--- src/rtl/btn_sched_pkg.sv ---
// Shared definitions for the button command scheduler: FSM encoding and lockout counter width.
package btn_sched_pkg;

    typedef enum logic [1:0] {
        ST_IDLE    = 2'b00,
        ST_ISSUE   = 2'b01,
        ST_LOCKOUT = 2'b10
    } sched_state_e;

    localparam int LOCK_CNT_W = 20;

endpackage

--- src/rtl/btn_rr_pick.sv ---
// Combinational rotating-priority picker: grants the first set request at or above i_PTR, with wrap.
module btn_rr_pick #(
    parameter  int N_BTN = 4,
    localparam int IDW   = $clog2(N_BTN)
) (
    input  logic [N_BTN-1:0] i_REQ,
    input  logic [IDW-1:0]   i_PTR,
    output logic [IDW-1:0]   o_GRANT,
    output logic             o_ANY
);

    int w_idx;

    always_comb begin
        o_GRANT = '0;
        o_ANY   = 1'b0;
        w_idx   = 0;
        // Scan farthest-first so the request nearest the pointer overwrites the rest.
        for (int i = N_BTN - 1; i >= 0; i--) begin
            w_idx = int'(i_PTR) + i;
            if (w_idx >= N_BTN) w_idx = w_idx - N_BTN;
            if (i_REQ[w_idx[IDW-1:0]]) begin
                o_GRANT = w_idx[IDW-1:0];
                o_ANY   = 1'b1;
            end
        end
    end

endmodule

--- src/rtl/button_cmd_scheduler.sv ---
// Latches button ticks as pending requests and issues them round-robin with a post-accept lockout.
// Define BTN_SCHED_OVERRUN_CNT_EN to add the saturating dropped-tick counter o_OVERRUN_CNT.
module button_cmd_scheduler
    import btn_sched_pkg::*;
#(
    parameter  int N_BTN          = 4,
    parameter  int LOCKOUT_CYCLES = 1000,
    localparam int IDW            = $clog2(N_BTN)
) (
    input  logic             i_CLK,
    input  logic             i_RST,
    input  logic [N_BTN-1:0] i_TICK,
    output logic             o_CMD_VALID,
    input  logic             i_CMD_READY,
    output logic [IDW-1:0]   o_CMD_ID,
    output logic [N_BTN-1:0] o_PENDING,
    output logic             o_BUSY
`ifdef BTN_SCHED_OVERRUN_CNT_EN
   ,output logic [7:0]       o_OVERRUN_CNT
`endif
);

    sched_state_e          r_state, w_state_nxt;
    logic [N_BTN-1:0]      r_pending, w_clear;
    logic [IDW-1:0]        r_ptr, r_cmd_id, w_grant, w_ptr_nxt;
    logic [LOCK_CNT_W-1:0] r_lock_cnt;
    logic                  r_valid, r_busy, w_any, w_take, w_accept;

    btn_rr_pick #(.N_BTN(N_BTN)) u_pick (
        .i_REQ   (r_pending),
        .i_PTR   (r_ptr),
        .o_GRANT (w_grant),
        .o_ANY   (w_any)
    );

    always_comb begin
        w_state_nxt = r_state;
        w_take      = 1'b0;
        w_accept    = 1'b0;
        case (r_state)
            ST_IDLE: if (w_any) begin
                w_take      = 1'b1;
                w_state_nxt = ST_ISSUE;
            end
            ST_ISSUE: if (i_CMD_READY) begin
                w_accept    = 1'b1;
                w_state_nxt = (LOCKOUT_CYCLES == 0) ? ST_IDLE : ST_LOCKOUT;
            end
            ST_LOCKOUT: if (r_lock_cnt == LOCK_CNT_W'(1)) w_state_nxt = ST_IDLE;
            default: w_state_nxt = ST_IDLE;
        endcase
    end

    always_comb begin
        w_clear = '0;
        for (int k = 0; k < N_BTN; k++) w_clear[k] = w_take && (w_grant == IDW'(k));
    end

    assign w_ptr_nxt = (w_grant == IDW'(N_BTN - 1)) ? '0 : w_grant + IDW'(1);

    always_ff @(posedge i_CLK or posedge i_RST) begin
        if (i_RST) begin
            r_state    <= ST_IDLE;
            r_busy     <= 1'b0;
            r_pending  <= '0;
            r_ptr      <= '0;
            r_cmd_id   <= '0;
            r_valid    <= 1'b0;
            r_lock_cnt <= '0;
        end else begin
            r_state   <= w_state_nxt;
            r_busy    <= (w_state_nxt != ST_IDLE);
            // A tick on the grant edge re-arms the bit as a fresh request.
            r_pending <= (r_pending & ~w_clear) | i_TICK;
            if (w_take) begin
                r_cmd_id <= w_grant;
                r_valid  <= 1'b1;
                r_ptr    <= w_ptr_nxt;
            end
            if (w_accept) begin
                r_valid    <= 1'b0;
                r_lock_cnt <= LOCK_CNT_W'(LOCKOUT_CYCLES);
            end else if (r_state == ST_LOCKOUT) begin
                r_lock_cnt <= r_lock_cnt - LOCK_CNT_W'(1);
            end
        end
    end

    assign o_CMD_VALID = r_valid;
    assign o_CMD_ID    = r_cmd_id;
    assign o_PENDING   = r_pending;
    assign o_BUSY      = r_busy;

`ifdef BTN_SCHED_OVERRUN_CNT_EN
    logic [N_BTN-1:0] w_overrun;
    logic [8:0]       w_ovr_sum;
    logic [7:0]       r_ovr_cnt;

    assign w_overrun = i_TICK & r_pending & ~w_clear;

    always_comb begin
        w_ovr_sum = {1'b0, r_ovr_cnt};
        for (int k = 0; k < N_BTN; k++) if (w_overrun[k]) w_ovr_sum = w_ovr_sum + 9'd1;
    end

    always_ff @(posedge i_CLK or posedge i_RST) begin
        if (i_RST) r_ovr_cnt <= '0;
        else       r_ovr_cnt <= (w_ovr_sum > 9'd255) ? 8'hFF : w_ovr_sum[7:0];
    end

    assign o_OVERRUN_CNT = r_ovr_cnt;
`endif

endmodule

--- config.mk ---
export PLATFORM = asap7
export DESIGN_NAME = button_cmd_scheduler
export DESIGN_NICKNAME = d
export VERILOG_FILES = /design/src/rtl/btn_sched_pkg.sv /design/src/rtl/btn_rr_pick.sv /design/src/rtl/button_cmd_scheduler.sv
export SDC_FILE = /design/constraint.sdc
export NUM_CORES = 1
export LEC_CHECK = 0
export ABC_AREA = 1
export BUFFER_PORTS_ARGS = -buffer_cell BUFx2_ASAP7_75t_R
export CORE_AREA = 1 1 11.8 6.7
export CORNER = BC
export DETAILED_ROUTE_END_ITERATION = 6
export DIE_AREA = 0 0 12.8 7.7
export PLACE_DENSITY = 0.76
export SLEW_MARGIN = 15
export SYNTH_ARGS = -nofsm -noshare
export SYNTH_HDL_FRONTEND = slang
export SYNTH_SLANG_ARGS = --single-unit
--- constraint.sdc ---
# times in ps, capacitances in fF
create_clock -name i_CLK -period 215 [get_ports i_CLK]
set_input_delay 0 -clock i_CLK [delete_from_list [all_inputs] [get_ports i_CLK]]
set_output_delay 0 -clock i_CLK [all_outputs]
set_load 5 [all_outputs]
# Word level (Yosys, flattened, before mapping)
# Index checks and enable logic that the tools add are counted.
# totals
input_bits	7
output_inout_bits	8
register_bits	32
# classes
n_bitwise	3
order_cmp	8
n_reduce_logical	9
mux	33
addsub	9
n_eq_ne	6
# ops
operator	n
$mux W20	2
$mux W2	12
$eq A20 B1 Y1 const B	1
$sub A20 B1 Y20 const B	1
$mux W1	14
$lt A2 B3 Y1 const B	4
$ge A3 B3 Y1 const B	3
$bmux W1 S2	4
$sub A2 B1 Y2 const B	4
$add A2 B2 Y3 const B	2
$eq A2 B2 Y1 const B	3
$pmux W2 S3	1
$reduce_bool A2 Y1	3
$and A4 B4 Y4	1
$eq A2 B1 Y1 const B	2
$logic_and A1 B1 Y1	4
$logic_not A2 Y1	2
$not A4 Y4	1
$or A4 B4 Y4	1
$add A2 B1 Y3 const B	1
$ge A2 B3 Y1 const B	1
$add A2 B1 Y2 const B	1

# Logic depth before layout (Yosys ltp)
# Gate-level depths: netlist (run 1).
# logic_depth
word_depth	15
depth_mapped	11
depth_no_buf	10

# Hierarchy
# Synthesis (run 1) repeated with hierarchy kept, for this count alone.
# hier_totals
hier_cells	244
area_unflattened_um2	31.682
# modules_own_cells
module	cells_each	n_inst	area_each_um2
button_cmd_scheduler	196	1	27.119
btn_rr_pick	48	1	4.564

# Worst setup path after synthesis (run 1)
# No wires, ideal clock.
# synth_timing
path_kind	register to register
start	reg r_ptr[0]
end	reg r_pending[1] (netlist: o_PENDING[1])
period_less_slack_ps	209.5
path_slack_ps	5.5
n_path_buf	1
t_arrival_ps	193.9
t_required_ps	199.4
setup_ps	15.6
stages_incl_launch_ff	12
cell_sequence	DFFASRHQNx1 BUFx12f NOR2x2 INVx3 AOI21x1 INVx2 NAND2x1 AOI21x1 NAND2x2 NAND2x2 AND2x2 OAI21x1
# synth_between
elab_chain_cells	15
elab_cells_between_ends	38
# synth_lines
item	line_no	source
start: declaration	button_cmd_scheduler.sv:25	logic [IDW-1:0] r_ptr, r_cmd_id, w_grant, w_ptr_nxt;
start signal: assignment	button_cmd_scheduler.sv:78	r_ptr <= w_ptr_nxt;
$add A2 B2 Y3	btn_rr_pick.sv:20	w_idx = int'(i_PTR) + i;
$ge A3 B3 Y1 or $sub A2 B1 Y2 (tied branches)	btn_rr_pick.sv:21	if (w_idx >= N_BTN) w_idx = w_idx - N_BTN;
$mux W2	btn_rr_pick.sv:21	
$bmux W1 S2	btn_rr_pick.sv:22	if (i_REQ[w_idx[IDW-1:0]]) begin
$mux W1 (implied by the code)	btn_rr_pick.sv:22	
$mux W1 (4 in a row)	btn_rr_pick.sv:22	
$mux W1	button_cmd_scheduler.sv:41	ST_IDLE: if (w_any) begin
$mux W1	button_cmd_scheduler.sv:40	case (r_state)
$logic_and A1 B1 Y1 (*)	button_cmd_scheduler.sv:56	for (int k = 0; k < N_BTN; k++) w_clear[k] = w_take && (w_grant == IDW'(k));
$not A4 Y4 (*)	button_cmd_scheduler.sv:74	r_pending <= (r_pending & ~w_clear) | i_TICK;
$and A4 B4 Y4 (*)	button_cmd_scheduler.sv:74	
$or A4 B4 Y4 (*)	button_cmd_scheduler.sv:74	
end signal: assignment	button_cmd_scheduler.sv:74	
end: declaration	button_cmd_scheduler.sv:24	logic [N_BTN-1:0] r_pending, w_clear;
# Every way passes the cells marked *; elsewhere a longest branch is shown, timed or not. The select of a mux whose other input is x is not followed.
# A chain may end at the register's enable or synchronous reset.

# Final worst setup path (run 1)
# layout_timing
start	reg r_ptr[0]
end	reg r_pending[2] (netlist: o_PENDING[2])
# Same word-level chain as after synthesis.

==> results of run 1 <==
==> critical path: stages, from the launching register on <==
cell,delay [ps]
DFFASRHQNx1,52
BUFx3,26
NAND2x2,16
AOI21x1,19
INVx2,11
NAND2x1,8
AOI21x1,16
NAND2x2,9
NAND2x2,18
NOR3x1,14
OAI21x1,11
==> timing repair <==
| item | CTS | global route |
|---|---|---|
| pin swaps | 2 | 6 |
| hold buffers | 17 | 0 |
| gates cloned | 1 | 0 |
| hold endpoints to repair | 23 | 0 |
| resized for setup | 1 | 4 |
| setup buffers | 1 | 3 |
| endpoints found under the setup margin | 3 | 7 |
==> final timing paths <==
kind                       cells after the start  slack, ps            end           from
max                                           10       -0.5   o_PENDING[2]       r_ptr[0]
min reg2reg                                    1         38  r_lock_cnt[5]  r_lock_cnt[5]
min in group i_CLK                             6          2   o_PENDING[0]      i_TICK[0]
max reg2reg                                   10       -0.5   o_PENDING[2]       r_ptr[0]
max in group asynchronous                      5        154         o_BUSY          i_RST
min                                            4        0.7    o_CMD_VALID          i_RST
==> where the power goes <==
group	internal [W]	leakage (nW)	switching, W
clock	0.0000995	0.734	0.0000787
sequential	0.000276	3.68	0.0000680
combinational	0.000406	16.0	0.000641
==> metal layers <==
layer,GRT usage (%),wire (um)
M6,0,0
M5,1.31,6
M4,2.80,69
M7,0,0
M2,20.6,256
M3,11.8,229
==> area by class of cell <==
class | instances | area (um2)
well taps | 40 | 1.17
multi-input cells | 154 | 16.2
clock inverters | 1 | 0.0729
tie cells | 32 | 1.40
flip-flops and latches | 32 | 12.1
repair buffers | 49 | 3.95
clock buffers | 7 | 0.860
fillers | 301 | 20.1
inverters | 44 | 2.08
==> cell usage in the layout, fill, tap and decap left out, drive strengths merged <==
cell type   n
OR3         1
AOI22       1
AO221       1
AND4        4
BUF        56
NOR2       35
NAND2      25
AO21       19
XOR2        1
NAND3       2
AO32        2
NOR3        2
DFFASRHQN  32
XNOR2       1
OAI21      20
OA21        1
OR4         1
AOI21      11
OR5         1
AND3       14
TIEHI      32
INV        45
AND2       12
==> cells by family (layout without fill, tap and decap cells) <==
| logic type | count (synthesis) | after routing | share of synthesized area [%] |
|---|---|---|---|
| AOI/OAI and AO/OA | 55 | 55 | 19.2 |
| xor gates and xnor gates | 2 | 2 | 1.08 |
| buffers and inverters | 50 | 101 | 9.11 |
| DFF | 32 | 32 | 39.1 |
| other | 1 | 32 | 0.141 |
| and+or+nand+nor | 97 | 97 | 31.5 |
==> synth_stat cells (2+ instances only) <==
| library cell | number |
|---|---|
| AND2x2 | 11 |
| AND3x1 | 13 |
| AND4x1 | 4 |
| AO21x1 | 16 |
| AO21x2 | 3 |
| AO32x1 | 2 |
| AOI21x1 | 11 |
| BUFx2 | 2 |
| DFFASRHQNx1 | 32 |
| INVx1 | 37 |
| INVx2 | 5 |
| NAND2x1 | 19 |
| NAND2x2 | 6 |
| NAND3x1 | 2 |
| NOR2x1 | 27 |
| NOR2x2 | 8 |
| NOR3x1 | 2 |
| OAI21x1 | 20 |
==> flip-flops by register name, summed over array words and instances (netlist names) <==
signal,flops
o_CMD_ID,2
r_state,2
o_PENDING,4
r_ptr,2
r_lock_cnt,20
o_BUSY,1
o_CMD_VALID,1
==> stage by stage <==
stage          TNS, ps  std cells  setup WS (ps)  util (%)
6_report        -0.456        359         -0.456      65.3
5_1_grt          -31.6        359          -7.89      65.3
4_1_cts              0        356          0.344      64.5
3_5_place_dp     -2.86        329          -2.66      60.5
3_3_place_gp         0        329           1.69      60.5
2_1_floorplan        0        268           5.47         -
==> results.sh, run 1 <==
export IMPL_status="complete, but fails checks"
export IMPL_failed_checks="negative setup slack"
export IMPL_leakage_nw=20.4
export IMPL_vias=2223
export IMPL_nets=325
export IMPL_cts_root_buf="BUFx4"
export IMPL_clockBufferDepth=2
export IMPL_critPathRequiredTime_ps=242
export IMPL_die_area_um2=98.6
export IMPL_cts_clk_slew_worst_paths_ps=15
export IMPL_overflow=0
export IMPL_area_growth_pct=22.0
export IMPL_first_global_vias=1981
export IMPL_avgViaCountPerCell=6.19
export IMPL_gp_congestion=0.537
export IMPL_clock_sinks=32
export IMPL_final_cell_area_um2=37.9
export IMPL_maxSlewViolCount=0
export IMPL_fmax_ghz=4.64
export IMPL_routedWlPerCell_um=1.56
export IMPL_grt_start_max_net_pins=20
export IMPL_timing_final_crit_period_ps=215
export IMPL_dieHeight_um=7.70
export IMPL_antenna_left=0
export IMPL_worst_slack_ps=-0.456
export IMPL_port_buffers=14
export IMPL_num_rows=20
export IMPL_netlist_area_um2=31.1
export IMPL_clock_latency_ps=41
export IMPL_finalHoldViolations=0
export IMPL_die_w_um=12.8
export IMPL_p_per_area_mw_per_mm2=41400
export IMPL_async_flop_share_pct=100
export IMPL_hold_path_class="in -> async"
export IMPL_syn_area_per_cell_um2=0.131
export IMPL_synth_largest_area_cell="DFFASRHQNx1"
export IMPL_ir_drop_v=0.0153
export IMPL_grt_pass1_wl_um=923
export IMPL_grt_total_usage_pct=7.39
export IMPL_worst_setup_path_type="reg -> reg"
export IMPL_path_max_fanout=5
export IMPL_synth_distinct_cells=35
export IMPL_drc=0
export IMPL_num_antenna_cells=0
export IMPL_routed_wl_um=561
export IMPL_crit_path_start_kind="flip-flop"
export IMPL_dp_hpwl_um=434
export IMPL_htree_levels=2
export IMPL_yosys_register_bits=32
export IMPL_tightest_slew_ps=88.5
export IMPL_start_util_pct=53.5
export IMPL_synth_area_leaders="DFFASRHQNx1 39%, NOR2x1 7.6%, OAI21x1 7.5%, NAND2x1 5.4%, INVx1 5.2%"
export IMPL_ios=15
export IMPL_core_area_um2=58.0
export IMPL_crit_arrival_ps=242
export IMPL_ys_flop_type="DFFASRHQNx1"
export IMPL_dr_pass1_iters=3
export IMPL_drive_above_1_share_pct=31.0
export IMPL_end_kind="flip-flop"
export IMPL_numCtsBuffers=5
export IMPL_slew_headroom_pct=72.4
export IMPL_dpl_instance_area_um2=35.1
export IMPL_rsz0062_at_grt="true"
export IMPL_setup_viol=1
export IMPL_ys_seq_area_share_pct=39.1
export IMPL_min_period_over_period_pct=100
export IMPL_finClkSkew_ps=2.28
export IMPL_drv_cap=0
export IMPL_syn_instance_count=237
export IMPL_cts_tree="done"
export IMPL_drt_initial_drc_count=42
export IMPL_synthDominantCellAreaShare_pct=39.1
export IMPL_total_power_w=0.00157
export IMPL_ys_warn_count=1
export IMPL_hold_slack_ps=0.659
No activity file was read; power rests on OpenSTA's default activity.
==> run 2, diff against run 1 <==
--- a/config.mk
+++ b/config.mk
@@ -6,12 +6,12 @@
 export NUM_CORES = 1
 export LEC_CHECK = 0
 export ABC_AREA = 1
-export BUFFER_PORTS_ARGS = -buffer_cell BUFx2_ASAP7_75t_R
 export CORE_AREA = 1 1 11.8 6.7
 export CORNER = BC
 export DETAILED_ROUTE_END_ITERATION = 6
 export DIE_AREA = 0 0 12.8 7.7
-export PLACE_DENSITY = 0.76
+export DONT_BUFFER_PORTS = 1
+export PLACE_DENSITY = 0.74
 export SLEW_MARGIN = 15
 export SYNTH_ARGS = -nofsm -noshare
 export SYNTH_HDL_FRONTEND = slang
==> run 2 against run 1 <==
  * Sequential power is essentially flat
  * Sequential share of layout area grew 0.39 points
  * Count of clock-buffer cells in the layout grew 1
  * Critical path type unchanged
  * The run still ends with negative setup slack unresolved
  * Cell count shrank 0.84%
  * Largest power group unchanged
  * Flip-flop and latch count is the same
  * Non-clock buffer count shrank 3
  * Cell area shrank 1.2%
  * Worst setup slack lost 2.6 ps
  * Utilization shrank 0.78 points
==> results.sh, run 2 (synthesized netlist as in run 1, its figures left out) <==
export IMPL_largest_register="r_lock_cnt"
export IMPL_grt_start_max_net_pins=33
export IMPL_clock_latency_ps=41
export IMPL_finClkSkew_ps=2.64
export IMPL_fmax_ghz=4.59
export IMPL_vias=2165
export IMPL_p_sw_w=0.000772
export IMPL_htree_levels=2
export IMPL_crit_path_start_kind="flip-flop"
export IMPL_p_per_area_mw_per_mm2=41000
export IMPL_routed_wl_um=559
export IMPL_finalHoldViolations=0
export IMPL_end_kind="flip-flop"
export IMPL_area_growth_pct=20.6
export IMPL_drv_cap=0
export IMPL_numCtsBuffers=5
export IMPL_maxSlewViolCount=0
export IMPL_cts_root_buf="BUFx4"
export IMPL_clock_sinks=32
export IMPL_clockBufferDepth=2
export IMPL_die_area_um2=98.6
export IMPL_total_power_w=0.00153
export IMPL_antenna_left=0
export IMPL_grt_pass1_wl_um=943
export IMPL_pwr_share_clk_pct=10.5
export IMPL_tightest_slew_ps=110
export IMPL_failed_checks="negative setup slack"
export IMPL_avgViaCountPerCell=6.08
export IMPL_overflow=0
export IMPL_min_period_over_period_pct=101
export IMPL_layout_commonest_cell="INVx1"
export IMPL_drive_above_1_share_pct=29.4
export IMPL_start_util_pct=53.5
export IMPL_dp_hpwl_um=423
export IMPL_final_cell_mix="37 x INVx1, 32 x DFFASRHQNx1, 32 x TIEHIx1"
export IMPL_critPathRequiredTime_ps=243
export IMPL_ir_drop_v=0.0149
export IMPL_port_buffers=0
export IMPL_ios=15
export IMPL_worst_setup_path_type="reg -> reg"
export IMPL_core_area_um2=58.0
export IMPL_setup_viol=3
export IMPL_die_w_um=12.8
export IMPL_power_internal_w=0.000762
export IMPL_largest_reg_flops=20
export IMPL_gp_congestion=0.527
export IMPL_sw_frac_of_total_pct=50.3
export IMPL_nets=322
export IMPL_cts_resized=0
export IMPL_cts_tree="done"
export IMPL_first_global_vias=1973
export IMPL_post_route_util_pct=64.5
export IMPL_num_antenna_cells=0
export IMPL_slew_headroom_pct=65.5
export IMPL_drt_initial_drc_count=42
export IMPL_worst_slack_ps=-3.06
export IMPL_dr_pass1_iters=4
export IMPL_status="complete, but fails checks"
export IMPL_pwr_share_comb_pct=67.2
export IMPL_hold_path_class="in -> reg"
export IMPL_crit_arrival_ps=246
export IMPL_path_max_fanout=5
export IMPL_num_rows=20
export IMPL_drc=0
export IMPL_p_seq_share_pct=22.3
export IMPL_grt_total_usage_pct=7.52
export IMPL_cts_clk_slew_worst_paths_ps=15
export IMPL_leakage_nw=20.0
export IMPL_rsz0062_at_grt="true"
export IMPL_routedWlPerCell_um=1.57
export IMPL_dieHeight_um=7.70
export IMPL_timing_final_crit_period_ps=218
## run 2: changes by cell type in the layout (fill, tap and decap cells not counted)
cell     before  now
BUFx2        31   26
BUFx3        16   20
BUFx8         2    1
INVx2         4    5
INVx3         3    1
NAND2x1      18   19
NAND2x2       7    6
NOR2x1       25   27
NOR2x2       10    8
## run 2: worst paths after layout
kind	start	end	slack, ps	cells after the start
setup / recovery	r_ptr[0]	o_PENDING[1]	-3	11
hold / removal	i_TICK[2]	o_PENDING[2]	2	6
setup reg to reg	r_ptr[0]	o_PENDING[1]	-3	11
hold reg to reg	r_lock_cnt[5]	r_lock_cnt[5]	38	1
max in group asynchronous	i_RST	o_PENDING[1]	174	5
min in group asynchronous	i_RST	o_PENDING[3]	11	5
## run 2: cell type report
class                      count  area, um2
timing repair buffer          46       3.79
tie                           32       1.40
inverter                      44       2.07
fill                         307       20.6
tap                           40       1.17
clock buffer                   8      0.831
multi-input combinational    154       16.1
sequential                    32       12.1
## run 2: power by group through the flow
stage          Combinational [W]  Sequential (W)  Clock (W)
2_1_floorplan           0.000863        0.000336          0
3_3_place_gp            0.000988        0.000347          0
3_5_place_dp            0.000993        0.000347          0
4_1_cts                  0.00101        0.000342   0.000162
5_1_grt                  0.00107        0.000346   0.000170
6_report                 0.00103        0.000343   0.000161
## run 2: per-stage QoR
| stage | setup slack (ps) | setup TNS (ps) | area [um2] | hold slack, ps | std cells |
|---|---|---|---|---|---|
| final | -3.06 | -5.13 | 37.4 | 2.16 | 356 |
| after global routing | -9.85 | -47.3 | 37.4 | 2.89 | 356 |
| after CTS | -0.292 | -0.292 | 37.3 | 1.22 | 354 |
| after detailed placement | -0.559 | -0.559 | 34.6 | -0.377 | 321 |
| after global placement | 2.85 | 0 | 34.6 | -0.466 | 321 |
| after floorplan | 5.47 | 0 | 32.4 | -0.794 | 268 |
## run 2: timing repair
action | 4_1_cts | 5_1_grt
setup endpoints to repair | 1 | 8
pin swaps | 3 | 6
setup buffers | 1 | 2
hold endpoints to repair | 45 | 0
hold buffers | 24 | 0
## run 2: critical path: stages (launching register included)
cell	delay, ps
DFFASRHQNx1	53
BUFx3	25
NOR2x2	11
INVx3	8
AOI21x1	19
INVx2	10
NAND2x1	10
AOI21x1	14
NAND2x2	12
NAND2x2	14
AND2x2	19
OAI21x1	8
## run 2: layer usage
| layer | global-route usage [%] | wire, um |
|---|---|---|
| M7 | 0 | 0 |
| M6 | 0 | 0 |
| M5 | 1.40 | 7 |
| M4 | 3.08 | 73 |
| M3 | 11.7 | 218 |
| M2 | 20.9 | 260 |
==> run 3, diff against run 2 <==
--- a/config.mk
+++ b/config.mk
@@ -11,6 +11,7 @@
 export DETAILED_ROUTE_END_ITERATION = 6
 export DIE_AREA = 0 0 12.8 7.7
 export DONT_BUFFER_PORTS = 1
+export GPL_TIMING_DRIVEN = 0
 export PLACE_DENSITY = 0.74
 export SLEW_MARGIN = 15
 export SYNTH_ARGS = -nofsm -noshare
==> run 3 against run 2 <==
  * Die area is the same
  * Combinational power grew 9%
  * Fmax shrank 2.2%
  * The flow still finishes with violations (negative setup slack)
  * Power grew 6.6%
  * First-iteration DRC count grew 74%
  * Cell count grew 0.28%
  * Utilization grew 1.3 points
  * Clock power grew 12%
  * Non-clock buffer count grew 1
  * Flip-flop and latch count is the same
==> results.sh, run 3 (synthesized netlist as in run 1, its figures left out) <==
export IMPL_status="complete, but fails checks"
export IMPL_failed_checks="negative setup slack"
export IMPL_numCtsBuffers=5
export IMPL_start_util_pct=53.5
export IMPL_die_area_um2=98.6
export IMPL_overflow=0
export IMPL_core_area_um2=58.0
export IMPL_dieHeight_um=7.70
export IMPL_maxSlewViolCount=0
export IMPL_p_sw_w=0.000815
export IMPL_cts_tree="done"
export IMPL_cts_root_buf="BUFx4"
export IMPL_area_growth_pct=23.0
export IMPL_worst_slack_ps=-7.98
export IMPL_p_seq_share_pct=20.4
export IMPL_avgViaCountPerCell=6.35
export IMPL_dr_pass1_iters=3
export IMPL_drt_initial_drc_count=73
export IMPL_crit_path_start_kind="flip-flop"
export IMPL_ios=15
export IMPL_nets=323
export IMPL_grt_total_usage_pct=7.78
export IMPL_layout_commonest_cell="INVx1"
export IMPL_crit_arrival_ps=251
export IMPL_drv_cap=0
export IMPL_grt_start_max_net_pins=33
export IMPL_clockBufferDepth=2
export IMPL_finClkSkew_ps=2.47
export IMPL_largest_register="r_lock_cnt"
export IMPL_num_antenna_cells=0
export IMPL_p_per_area_mw_per_mm2=42800
export IMPL_post_route_util_pct=65.8
export IMPL_leakage_nw=20.6
export IMPL_sw_frac_of_total_pct=49.8
export IMPL_hold_path_class="in -> reg"
export IMPL_vias=2266
export IMPL_num_rows=20
export IMPL_clock_latency_ps=41
export IMPL_rsz0062_at_grt="true"
export IMPL_clock_sinks=32
export IMPL_drc=0
export IMPL_antenna_left=0
export IMPL_critPathRequiredTime_ps=243
export IMPL_power_internal_w=0.000820
export IMPL_die_w_um=12.8
export IMPL_port_buffers=0
export IMPL_routedWlPerCell_um=1.69
export IMPL_cp_top_family="simple AND/OR/NAND/NOR gates"
export IMPL_cp_slowest_stage_delay_ps=52
export IMPL_timing_final_crit_period_ps=223
export IMPL_pwr_share_comb_pct=68.6
export IMPL_final_cell_mix="37 x INVx1, 32 x DFFASRHQNx1, 32 x TIEHIx1"
export IMPL_path_max_fanout=5
export IMPL_first_global_vias=2041
export IMPL_setup_viol=7
export IMPL_ir_drop_v=0.0141
export IMPL_hold_slack_ps=2.18
export IMPL_slowest_stage="DFFASRHQNx1"
export IMPL_worstPathCellList="BUFx12 -> NOR2x2 -> INVx2 -> AOI21x1 -> INVx1 -> NAND2x1 -> AOI21x1 -> NAND2x2 -> NAND2x2 -> AND2x2 -> OAI21x1"
export IMPL_pwr_share_clk_pct=11.0
export IMPL_slew_headroom_pct=37.5
export IMPL_worst_setup_path_type="reg -> reg"
export IMPL_gp_congestion=0.522
export IMPL_fmax_ghz=4.48
export IMPL_min_period_over_period_pct=104
export IMPL_dp_hpwl_um=421
export IMPL_tightest_slew_ps=200
export IMPL_htree_levels=2
export IMPL_finalHoldViolations=0
export IMPL_routed_wl_um=605
export IMPL_grt_pass1_wl_um=959
export IMPL_cts_clk_slew_worst_paths_ps=15
export IMPL_worst_path_buf_inv=3
export IMPL_end_kind="flip-flop"
export IMPL_largest_reg_flops=20
export IMPL_drive_above_1_share_pct=30.9
-- run 3: cell types whose count changed in the layout (fill, tap and decap cells not counted), sizes merged --
cell  delta
INV      +1
-- run 3: final timing paths --
check                         startpoint  cells past startpoint             to  slack, ps
setup / recovery                r_ptr[0]                     11   o_PENDING[1]         -8
hold reg to reg            r_lock_cnt[5]                      1  r_lock_cnt[5]         38
max in group asynchronous          i_RST                      2    o_CMD_ID[0]        176
hold / removal                 i_TICK[2]                      6   o_PENDING[2]          2
setup reg to reg                r_ptr[0]                     11   o_PENDING[1]         -8
min in group asynchronous          i_RST                      2  r_lock_cnt[3]          9
-- run 3: worst reg2reg max path, delay by kind of cell (launching register included) --
family	cells	stage delay, ps
AOI/OAI and AO/OA	3	38
buffers and inverters	3	47
DFF	1	52
and+or+nand+nor	5	74
-- run 3: metrics by stage --
step | worst slack, ps | cell area (um2) | total power [W] | TNS, ps | cells
floorplan | 5.47 | 32.4 | 0.00120 | 0 | 268
global placement | -5.80 | 33.6 | 0.00127 | -9.54 | 308
detailed placement | -7.43 | 33.6 | 0.00128 | -20.1 | 308
CTS | -4.39 | 37.1 | 0.00155 | -12.9 | 349
global route | -12.9 | 38.2 | 0.00169 | -71.7 | 357
finish | -7.98 | 38.2 | 0.00163 | -32.9 | 357
-- run 3: area by class of cell --
type | instances | area (um2)
Buffer | 6 | 0.729
Clock buffer | 7 | 0.860
Clock inverter | 1 | 0.0729
Fill cell | 329 | 19.8
Inverter | 44 | 2.10
Multi-Input combinational cell | 154 | 16.4
Sequential cell | 32 | 12.1
Tap cell | 40 | 1.17
Tie cell | 32 | 1.40
Timing Repair Buffer | 41 | 3.34
-- run 3: what timing repair did --
action / CTS / global route
cloned: 1 / 0
endpoints found under the hold margin: 24 / 0
pin swaps: 7 / 1
resized for setup: 3 / 5
hold buffers: 22 / 0
setup buffers: 10 / 8
endpoints found under the setup margin: 6 / 11
-- run 3: per-layer routing --
metal	wire [um]	up-vias	global-route usage [%]
M4	62	11	3.00
M1	-	877	-
M3	262	125	13.2
M2	270	1253	20.3
M6	0	0	0
M5	10	0	1.88
M7	0	-	0
-- run 3: power groups by stage --
stage | sequential [W] | clock (W) | combinational, W
2_1_floorplan | 0.000336 | 0 | 0.000863
3_3_place_gp | 0.000341 | 0 | 0.000930
3_5_place_dp | 0.000343 | 0 | 0.000937
4_1_cts | 0.000336 | 0.000181 | 0.00103
5_1_grt | 0.000338 | 0.000189 | 0.00116
6_report | 0.000334 | 0.000180 | 0.00112
